**src/rtl/hub_mem_arbiter_if.sv**
```systemverilog
// rtl/hub_mem_arbiter_if.sv - per-cog hub request/response bundle between the cogs and the hub memory arbiter
interface hub_mem_arbiter_if #(
    parameter int NCOG = 8,
    parameter int AW   = 14
);
    logic [NCOG-1:0]      req;
    logic [NCOG-1:0]      we;
    logic [4*NCOG-1:0]    wb;
    logic [AW*NCOG-1:0]   addr;
    logic [32*NCOG-1:0]   wdata;
    logic [NCOG-1:0]      ack;
    logic [NCOG-1:0]      rvalid;
    logic [31:0]          rdata;

    modport master (
        output req, we, wb, addr, wdata,
        input  ack, rvalid, rdata
    );

    modport slave (
        input  req, we, wb, addr, wdata,
        output ack, rvalid, rdata
    );
endinterface

```
**src/rtl/hub_mem_arbiter.sv**
```systemverilog
// rtl/hub_mem_arbiter.sv - time-slot arbiter sharing the single-port hub RAM among NCOG cogs
// Optional work-conserving mode (skip idle slot owner) enabled by defining HUB_ARB_SKIP_EN.
module hub_mem_arbiter #(
    parameter int NCOG = 8,
    parameter int SW   = 3,
    parameter int AW   = 14
) (
    input  logic                 clk_cog,
    input  logic                 nres,
    hub_mem_arbiter_if.slave     cog,
    output logic [SW-1:0]        slot,
    output logic                 mem_ena_bus,
    output logic                 mem_w,
    output logic [3:0]           mem_wb,
    output logic [AW-1:0]        mem_a,
    output logic [31:0]          mem_d,
    input  logic [31:0]          mem_q
);

    logic            gnt_valid;
    logic [SW-1:0]   gnt_idx;
    logic            rd_pend;
    logic [SW-1:0]   rd_owner;

`ifdef HUB_ARB_SKIP_EN
    logic [SW-1:0]   cand;

    // Search starts at the slot owner so it keeps priority; the SW-bit add wraps modulo NCOG.
    always_comb begin
        gnt_valid = 1'b0;
        gnt_idx   = slot;
        cand      = slot;
        for (int k = 0; k < NCOG; k++) begin
            cand = slot + SW'(k);
            if (!gnt_valid && cog.req[cand]) begin
                gnt_valid = 1'b1;
                gnt_idx   = cand;
            end
        end
        gnt_valid = gnt_valid & nres;
    end
`else
    always_comb begin
        gnt_idx   = slot;
        gnt_valid = cog.req[slot] & nres;
    end
`endif

    // RAM port follows the granted cog; address/data stay on the slot owner when idle.
    always_comb begin
        cog.ack     = '0;
        mem_ena_bus = gnt_valid;
        mem_w       = 1'b0;
        mem_wb      = 4'b0000;
        mem_a       = cog.addr[AW*gnt_idx +: AW];
        mem_d       = cog.wdata[32*gnt_idx +: 32];
        if (gnt_valid) begin
            cog.ack[gnt_idx] = 1'b1;
            mem_w            = cog.we[gnt_idx];
            mem_wb           = cog.wb[4*gnt_idx +: 4];
        end
    end

    always_ff @(posedge clk_cog or negedge nres) begin
        if (!nres) begin
            slot     <= '0;
            rd_pend  <= 1'b0;
            rd_owner <= '0;
        end else begin
            slot     <= slot + SW'(1);
            rd_pend  <= gnt_valid & ~cog.we[gnt_idx];
            rd_owner <= gnt_idx;
        end
    end

    always_comb begin
        cog.rvalid = '0;
        if (rd_pend)
            cog.rvalid[rd_owner] = 1'b1;
    end

    assign cog.rdata = mem_q;

endmodule

```
**src/flat_wrapper.sv**
```systemverilog
// flat-port wrapper written by rule: the top's interface ports become plain ports
module hub_mem_arbiter_flat 
#(
    parameter int NCOG = 8,
    parameter int SW   = 3,
    parameter int AW   = 14
)
  (clk_cog, nres, slot, mem_ena_bus, mem_w, mem_wb, mem_a, mem_d, mem_q, cog_req, cog_we, cog_wb, cog_addr, cog_wdata, cog_ack, cog_rvalid, cog_rdata);
  hub_mem_arbiter_if #(.NCOG(NCOG), .AW(AW)) cog_i ();
  input  logic clk_cog;
  input  logic nres;
  output logic [SW-1:0] slot;
  output logic mem_ena_bus;
  output logic mem_w;
  output logic [3:0] mem_wb;
  output logic [AW-1:0] mem_a;
  output logic [31:0] mem_d;
  input  logic [31:0] mem_q;
  input wire logic [$bits(cog_i.req)-1:0] cog_req;
  input wire logic [$bits(cog_i.we)-1:0] cog_we;
  input wire logic [$bits(cog_i.wb)-1:0] cog_wb;
  input wire logic [$bits(cog_i.addr)-1:0] cog_addr;
  input wire logic [$bits(cog_i.wdata)-1:0] cog_wdata;
  output wire logic [$bits(cog_i.ack)-1:0] cog_ack;
  output wire logic [$bits(cog_i.rvalid)-1:0] cog_rvalid;
  output wire logic [$bits(cog_i.rdata)-1:0] cog_rdata;
  assign cog_i.req = cog_req;
  assign cog_i.we = cog_we;
  assign cog_i.wb = cog_wb;
  assign cog_i.addr = cog_addr;
  assign cog_i.wdata = cog_wdata;
  assign cog_ack = cog_i.ack;
  assign cog_rvalid = cog_i.rvalid;
  assign cog_rdata = cog_i.rdata;
  hub_mem_arbiter #(.NCOG(NCOG), .SW(SW), .AW(AW)) u_core (.clk_cog(clk_cog), .nres(nres), .cog(cog_i), .slot(slot), .mem_ena_bus(mem_ena_bus), .mem_w(mem_w), .mem_wb(mem_wb), .mem_a(mem_a), .mem_d(mem_d), .mem_q(mem_q));
endmodule
```
**config.mk**
```make
export PLATFORM = asap7
export DESIGN_NAME = hub_mem_arbiter_flat
export DESIGN_NICKNAME = d
export VERILOG_FILES = /design/src/rtl/hub_mem_arbiter_if.sv /design/src/rtl/hub_mem_arbiter.sv /design/src/flat_wrapper.sv
export SDC_FILE = /design/constraint.sdc
export NUM_CORES = 1
export LEC_CHECK = 0
export BUFFER_PORTS_ARGS = -buffer_cell BUFx2_ASAP7_75t_R
export CORE_AREA = 1 1 18.1 18.3
export CORNER = TC
export CTS_BUF_LIST = BUFx8_ASAP7_75t_R
export DETAILED_ROUTE_END_ITERATION = 7
export DIE_AREA = 0 0 19.1 19.3
export PLACE_DENSITY = 0.6
export SYNTH_ARGS = -nofsm -noshare
export SYNTH_HDL_FRONTEND = slang
export SYNTH_SLANG_ARGS = --single-unit
export TNS_END_PERCENT = 100
```
**constraint.sdc**
```tcl
# times in ps, capacitances in fF
create_clock -name clk_cog -period 290 [get_ports clk_cog]
set_input_delay 43.5 -clock clk_cog [delete_from_list [all_inputs] [get_ports clk_cog]]
set_output_delay 43.5 -clock clk_cog [all_outputs]
set_load 10 [all_outputs]
```
Word-level counts from Yosys, hierarchy flattened
Cells that the tools add are included.
{"block": "totals", "reg_bits": 7, "latch_bits": 0, "mem_bits_rw": 0, "romBits": 0, "input_bits": 450, "output_inout_bits": 103, "elab_cells": 29, "mem_count": 0}
{"block": "classes", "add_sub_neg": 1, "mul": 1, "div": 0, "order_cmp": 4, "eq_ne": 0, "shifts": 3, "mux": 12, "n_bitwise": 3, "reduce_logical": 2}
{"cell": "256-bit by 9-bit variable part select with 32-bit output", "n": 1}
{"cell": "112-bit by 8-bit variable part select with 14-bit output", "n": 1}
{"cell": "32-bit by 6-bit variable part select with 4-bit output", "n": 1}
{"cell": "8-bit two-way mux", "n": 2}
{"cell": "3-bit by 4-bit < comparator with 1-bit output (second input constant)", "n": 2}
{"cell": "1-bit binary-select mux with 3-bit select", "n": 2}
{"cell": "1-bit demux with 3-bit select", "n": 2}
{"cell": "3-bit by 1-bit greater-or-equal comparator with 1-bit output (second input constant)", "n": 2}
{"cell": "3-bit by 3-bit multiplier with 6-bit output (first input constant)", "n": 1}
{"cell": "1-bit two-way mux", "n": 5}
{"cell": "4-bit two-way mux", "n": 1}
{"cell": "3-bit by 1-bit adder with 3-bit output (second input constant)", "n": 1}
{"cell": "1-bit bitwise AND", "n": 2}
{"cell": "1-bit logical AND", "n": 2}
{"cell": "1-bit NOT", "n": 1}

Longest topological paths before layout
Gate-level depths: netlist of the first run.
{"block": "depth", "depth_word": 5, "ltp_mapped": 7, "mapped_depth_nobuf": 4}

Worst setup path after synthesis of the first run
OpenSTA, ideal clock, no wires.
{"block": "synth_path", "path_type": "register to output", "startpoint": "reg u_core.slot[1]", "endpoint": "out mem_d[14]", "arrival_ps": 271.0, "path_slack_ps": -24.5, "path_stages_with_launch": 7, "path_buffers": 2, "cell_sequence": "DFFASRHQNx1 INVx3 BUFx6f BUFx2 AO21x1 AOI22x1 AOI21x1"}
{"block": "synth_via", "elab_chain_cells": 1}
{"item": "start, declared", "line_no": "hub_mem_arbiter.sv:11", "rtl": "output logic [SW-1:0] slot,"}
{"item": "start signal, assigned", "line_no": "hub_mem_arbiter.sv:70", "rtl": "slot <= slot + SW'(1);"}
{"item": "256-bit by 9-bit variable part select with 32-bit output", "line_no": "hub_mem_arbiter.sv:56", "rtl": "mem_d = cog.wdata[32*gnt_idx +: 32];"}
{"item": "end, declared", "line_no": "flat_wrapper.sv:17", "rtl": "output logic [31:0] mem_d;"}
No other way between the ends.

Worst setup path after layout of the first run
{"block": "layout_path", "startpoint": "reg u_core.slot[0]", "endpoint": "out mem_d[23]"}
The elaborated chain is that of the path after synthesis.

==> flow_summary.ini, run 1 <==
[cts]
cts_tree = built
cts.clk_slew.worst_paths_ps = 10
cts.sinks = 7
htreeDepth = 1
cts_root_buf = BUFx8
cts_buffer_depth = 2
cts_made_buffers = 3
clk_latency_ps = 42

[die]
initial_core_util_pct = 22.6
coreArea_um2 = 290
fp.dieW_um = 19.1
dieArea_um2 = 369
die_h_um = 19.3
ioPinCount = 553
rows = 63

[critical_path]
slowest_delay_ps = 75
endpoint_kind = primary output
cp_data_required_time_ps = 247
critical_path_arrival_ps = 319
crit_path_start_kind = flip-flop
critPathSlowestCell = DFFASRHQNx1
rrSetupSlack_ps = 21
critical_path.max_fanout = 37
rr_endpoint = u_core.rd_pend
ff2ff_path_depth = 6
path_class = flip-flop to primary output
critPathLaunch = u_core.slot[0]
crit_end = mem_d[23]
path_cells = BUFx3, BUFx12f, OA211x2, AO21x1, OA21x2, BUFx6f
reg2reg_from = u_core.slot[1]

[routing]
dr.first_iter.drc_count = 184
drc = 0
via_per_inst = 7.44
ant_nets = 0
wl_m2_um = 1180
dr_wl_m3_um = 1530
first_pass_iters = 4
vias = 9121
wl_um = 3680
avgRoutedWirePerCell_um = 3.00
wl_m4_um = 555

[place]
placed_cell_area_um2 = 104
routabilityCongestion = 0.610
io_buffers = 488
hpwl_um = 2890

[layout]
fill_cells = 1451
fin_util_pct = 39.8
antennaDiodeCount = 0
drive_above_1_share_pct = 68.6
layout_common_cells = 427 x BUFx2, 177 x AO21x1, 88 x BUFx6f
finalInstanceArea_um2 = 115
regArea_um2 = 2.65
final_common_cell = BUFx2
multiInputGateArea_um2 = 54.2
final_nets = 1551
area_growth_pct = 75.6

[sta]
finalSetupViolCount = 60
clock_skew_ps = 0.662
layout_min_cycle_time_ps = 362
slew_viol_final = 0
min_period_over_period_pct = 125
finalHoldViolations = 0
slew_headroom_pct = 70.4
worst_pin_slew_ps = 94.8
fmax_mhz = 2760
grt_setup_unrepaired = yes
setup_slack_ps = -72.3

[run_status]
status = finished, violations left
violations = setup timing

[power]
p_leak_nw = 134
ir_drop_mv = 1.55
powerDensity_mw_per_mm2 = 2730

[grt]
grt_pass1_vias = 8741
grt_pass1_wl_um = 5090
grt_max_degree = 38
grt_use_total_pct = 11.3
grt_remaining_overflow = 0

[yosys]
avgSynthCellArea_um2 = 0.107
synth-async-reset-ratio_pct = 100
ys_seq_area_share_pct = 4.04
synthCells = 616
synth_flop_cell = DFFASRHQNx1
ys_types = 30
yosys_warnings = 1
synth_area_um2 = 65.7
synth_seq_cells = 7

[hold_path]
hp-class = primary input to asynchronous set/reset pin

[job]
max-cap-violations = 0
## cell usage after synthesis, types with 2 or more instances
cell / number / area, um2
AND2x4: 3 / 0.437
OR2x2: 21 / 1.84
DFFASRHQNx1: 7 / 2.65
AOI221x1: 27 / 5.51
AOI21x1: 50 / 5.83
INVx1: 5 / 0.219
AND4x2: 9 / 1.05
AO22x1: 2 / 0.262
BUFx12f: 3 / 0.787
AND2x2: 86 / 7.52
AOI22x1: 25 / 3.65
OR4x1: 2 / 0.204
BUFx2: 75 / 5.47
AO21x1: 177 / 15.5
AO31x2: 4 / 0.933
OA211x2: 21 / 2.45
AND4x1: 3 / 0.306
AO221x1: 31 / 4.52
OA21x2: 21 / 2.14
AND3x1: 11 / 0.962
BUFx4f: 6 / 0.700
NOR2x1: 2 / 0.175
BUFx3: 14 / 1.22
BUFx6f: 5 / 0.729
## metal layers
| metal | track usage (%) | share of wire (%) | vias up |
|---|---|---|---|
| M1 | - | - | 3270 |
| M2 | 22.8 | 32 | 4509 |
| M3 | 20.6 | 42 | 982 |
| M4 | 5.74 | 15 | 324 |
| M5 | 5.91 | 11 | 32 |
| M6 | 1.00 | 0.84 | 4 |
| M7 | 0 | 0 | - |
## through the flow
stage / total power [W] / setup slack (ps) / hold slack, ps / TNS (ps) / std cells
floorplan: 0.000161 / -9.77 / 22.3 / -305 / 622
global placement: 0.000246 / -39.4 / 62.8 / -1723 / 1199
detailed placement: 0.000247 / -42.5 / 63.2 / -1873 / 1199
CTS: 0.000311 / -69.9 / 22.0 / -3458 / 1224
global route: 0.000324 / -78.2 / 23.7 / -4101 / 1226
finish: 0.000315 / -72.3 / 23.3 / -3650 / 1226
## state kept, by name, summed over array words and instances, names as in the netlist
signal / cells
u_core.rd_pend: 1
u_core.slot: 3
u_core.rd_owner: 3
## how the worst min path moves through the flow
stage	from	end	slack (ps)	depth (start not counted)
after floorplan	nres	u_core.rd_owner[0]	22	0
after global placement	nres	u_core.slot[2]	63	2
after detailed placement	nres	u_core.slot[2]	63	2
after CTS	nres	u_core.slot[2]	22	2
after global routing	nres	u_core.rd_owner[1]	24	2
final	nres	u_core.slot[2]	23	2
## report_power, final
part / switching, W / internal (W) / total [W]
Combinational: 0.000103 / 0.000145 / 0.000249
Clock: 0.0000121 / 0.0000355 / 0.0000476
Sequential: 0.000000230 / 0.0000182 / 0.0000184
Total: 0.000116 / 0.000199 / 0.000315
## cells by family after synthesis
family / share of synthesized area, %
AND/OR/NAND/NOR: 19.2
AO/OA/AOI/OAI: 62.3
XOR/XNOR: 0.244
flip-flops: 4.04
buffers and inverters: 14.1
other: 0.0666
## repair_timing
action	in CTS	in global routing
pin swaps	16	17
hold buffers	0	0
setup buffers	11	0
endpoints found under the setup margin	62	61
gates cloned	10	2
resized for setup	213	58
## critical path: cells and delay by family, from the launching register on
kind,cells,cell delay [ps]
AO/OA/AOI/OAI,3,104
buffers and inverters,3,78
flip-flops,1,75
## cell type report
| cell class | instances | share of cell area (%) |
|---|---|---|
| timing repair buffer | 574 | 46.3 |
| tap | 126 | 3.18 |
| clock buffer | 3 | 0.455 |
| tie | 7 | 0.265 |
| timing repair inverter | 1 | 0.0632 |
| sequential | 7 | 2.30 |
| clock inverter | 1 | 0.0379 |
| inverter | 7 | 0.354 |
| multi-input combinational | 500 | 47.0 |
(Power assumes the default switching activity.)
==> inputs of run 2 (changes only) <==
Settings changed: CELL_PAD_IN_SITES_DETAIL_PLACEMENT set to 1, CELL_PAD_IN_SITES_GLOBAL_PLACEMENT set to 2, CORE_AREA 1 1 18.1 18.3 to not set, CORE_MARGIN set to 1, CORE_UTILIZATION set to 18, CTS_CLUSTER_SIZE set to 30, DIE_AREA 0 0 19.1 19.3 to not set, PLACE_DENSITY 0.6 to 0.87.
==> run 2 against run 1 <==
The run still ends with setup timing unresolved. Flip-flop and latch count stayed put. Global-route usage down 1.4 points. Sequential share of layout area grew 0.068 points. Setup slack worse by 4.4 ps. Clock power hardly changed. Non-clock buffer count decreased by 1.
==> flow_summary.ini, run 2 (synthesis gave the netlist of run 1 again) <==
[layout]
regArea_um2 = 2.65
antennaDiodeCount = 0
fill_cells = 2260
layout_common_cells = 427 x BUFx2, 177 x AO21x1, 86 x AND2x2
final_nets = 1548
multiInputGateArea_um2 = 54.0
top_regs = u_core.rd_owner: 3 flops, u_core.slot: 3 flops, u_core.rd_pend: 1 flops
drive_above_1_share_pct = 68.6
final_common_cell = BUFx2
area_growth_pct = 70.6

[run_status]
violations = setup timing
status = finished, violations left

[routing]
via_per_inst = 7.19
wl_um = 3810
drc = 0
ant_nets = 0
vias = 8899
dr.first_iter.drc_count = 177
first_pass_iters = 4
avgRoutedWirePerCell_um = 3.08

[critical_path]
rr_endpoint = u_core.rd_pend
critPathLaunch = u_core.slot[1]
ff2ff_path_depth = 6
reg2reg_from = u_core.slot[1]
cp_data_required_time_ps = 247
crit_path_start_kind = flip-flop
endpoint_kind = primary output
critical_path.max_fanout = 22
rrSetupSlack_ps = 24
crit_end = mem_a[10]
path_class = flip-flop to primary output
critical_path_arrival_ps = 323

[grt]
grt_max_degree = 38
grt_use_total_pct = 9.84
grt_pass1_wl_um = 5410
grt_pass1_vias = 8937
grt_remaining_overflow = 0

[sta]
fmax_mhz = 2730
worst_pin_slew_ps = 79.2
timing.hold.ws_ps = 15.5
setup_slack_ps = -76.7
finalSetupViolCount = 60
min_period_over_period_pct = 126
layout_min_cycle_time_ps = 367
slew_viol_final = 0
clock_skew_ps = 0.884
slew_headroom_pct = 75.2
finalHoldViolations = 0
grt_setup_unrepaired = yes

[cts]
cts_buffer_depth = 2
cts.clk_slew.worst_paths_ps = 10
cts_tree = built
htreeDepth = 1
cts_root_buf = BUFx8
cts_made_buffers = 3
cts.sinks = 7
clk_latency_ps = 42

[place]
io_buffers = 488
routabilityCongestion = 0.591
hpwl_um = 3290
pre_cts_ws_ps = -36.4

[hold_path]
hp-class = primary input to asynchronous set/reset pin

[job]
max-cap-violations = 0

[die]
initial_core_util_pct = 18.2
die_h_um = 21.1
dieArea_um2 = 445
fp.dieW_um = 21.1
rows = 70
ioPinCount = 553
coreArea_um2 = 360

[power]
ir_drop_mv = 1.26
powerDensity_mw_per_mm2 = 2790
total_power_w = 0.000312
p_leak_nw = 122
==> run 2: changes by cell type in the layout (fill, tap and decap cells not counted), sizes merged <==
cell	previous run	this run
BUF	577	576
AND2	90	89
INV	9	8
==> run 2: stage by stage <==
stage	instance area, um2	util (%)	setup TNS (ps)	std cells
after floorplan	66.2	-	-305	622
after global placement	106	29.4	-1556	1228
after detailed placement	106	29.4	-1733	1228
after CTS	111	30.9	-3665	1237
after global routing	112	31.1	-4320	1237
final	112	31.1	-3895	1237
==> run 2: worst max-delay path, stage by stage (launching register included) <==
cell         delay [ps]
DFFASRHQNx1          64
BUFx6f               30
BUFx6f               22
NOR2x2               17
BUFx6f               26
AO21x1               29
AOI221x1             23
AOI21x1              25
BUFx6f               27
==> run 2: worst min path at each step <==
| stage | from | to |
|---|---|---|
| after floorplan | nres | u_core.rd_owner[0] |
| after global placement | nres | u_core.slot[1] |
| after detailed placement | nres | u_core.slot[1] |
| after CTS | nres | u_core.slot[1] |
| after global routing | nres | u_core.slot[2] |
| final | nres | u_core.slot[2] |
==> run 2: where the power goes <==
part	switching, W	internal, W	total, W
clock	0.0000120	0.0000354	0.0000474
combinational	0.000103	0.000143	0.000246
sequential	0.000000232	0.0000182	0.0000184
==> run 2: per-layer routing <==
metal  vias up  global-route usage, %  routed length [um]
M1        3263                      -                   -
M2        4506                   19.3                1310
M3         752                   17.3                1530
M4         344                   5.61                 518
M5          30                   6.18                 421
M6           4                  0.780                  30
M7           -                      0                   0
==> run 2: area by class of cell <==
type | count | area share, %
multi-input cells | 499 | 48.2
clock inverters | 1 | 0.0390
repair buffers | 573 | 44.7
clock buffers | 3 | 0.468
flip-flops and latches | 7 | 2.37
inverters | 7 | 0.338
well taps | 140 | 3.64
tie cells | 7 | 0.273
==> run 2: repair_timing <==
action / CTS / global route
resized for setup: 151 / 27
endpoints found under the hold margin: 2 / 0
cloned: 1 / 0
hold buffers: 1 / 0
endpoints found under the setup margin: 62 / 62
setup buffers: 3 / 0
pin swaps: 0 / 2
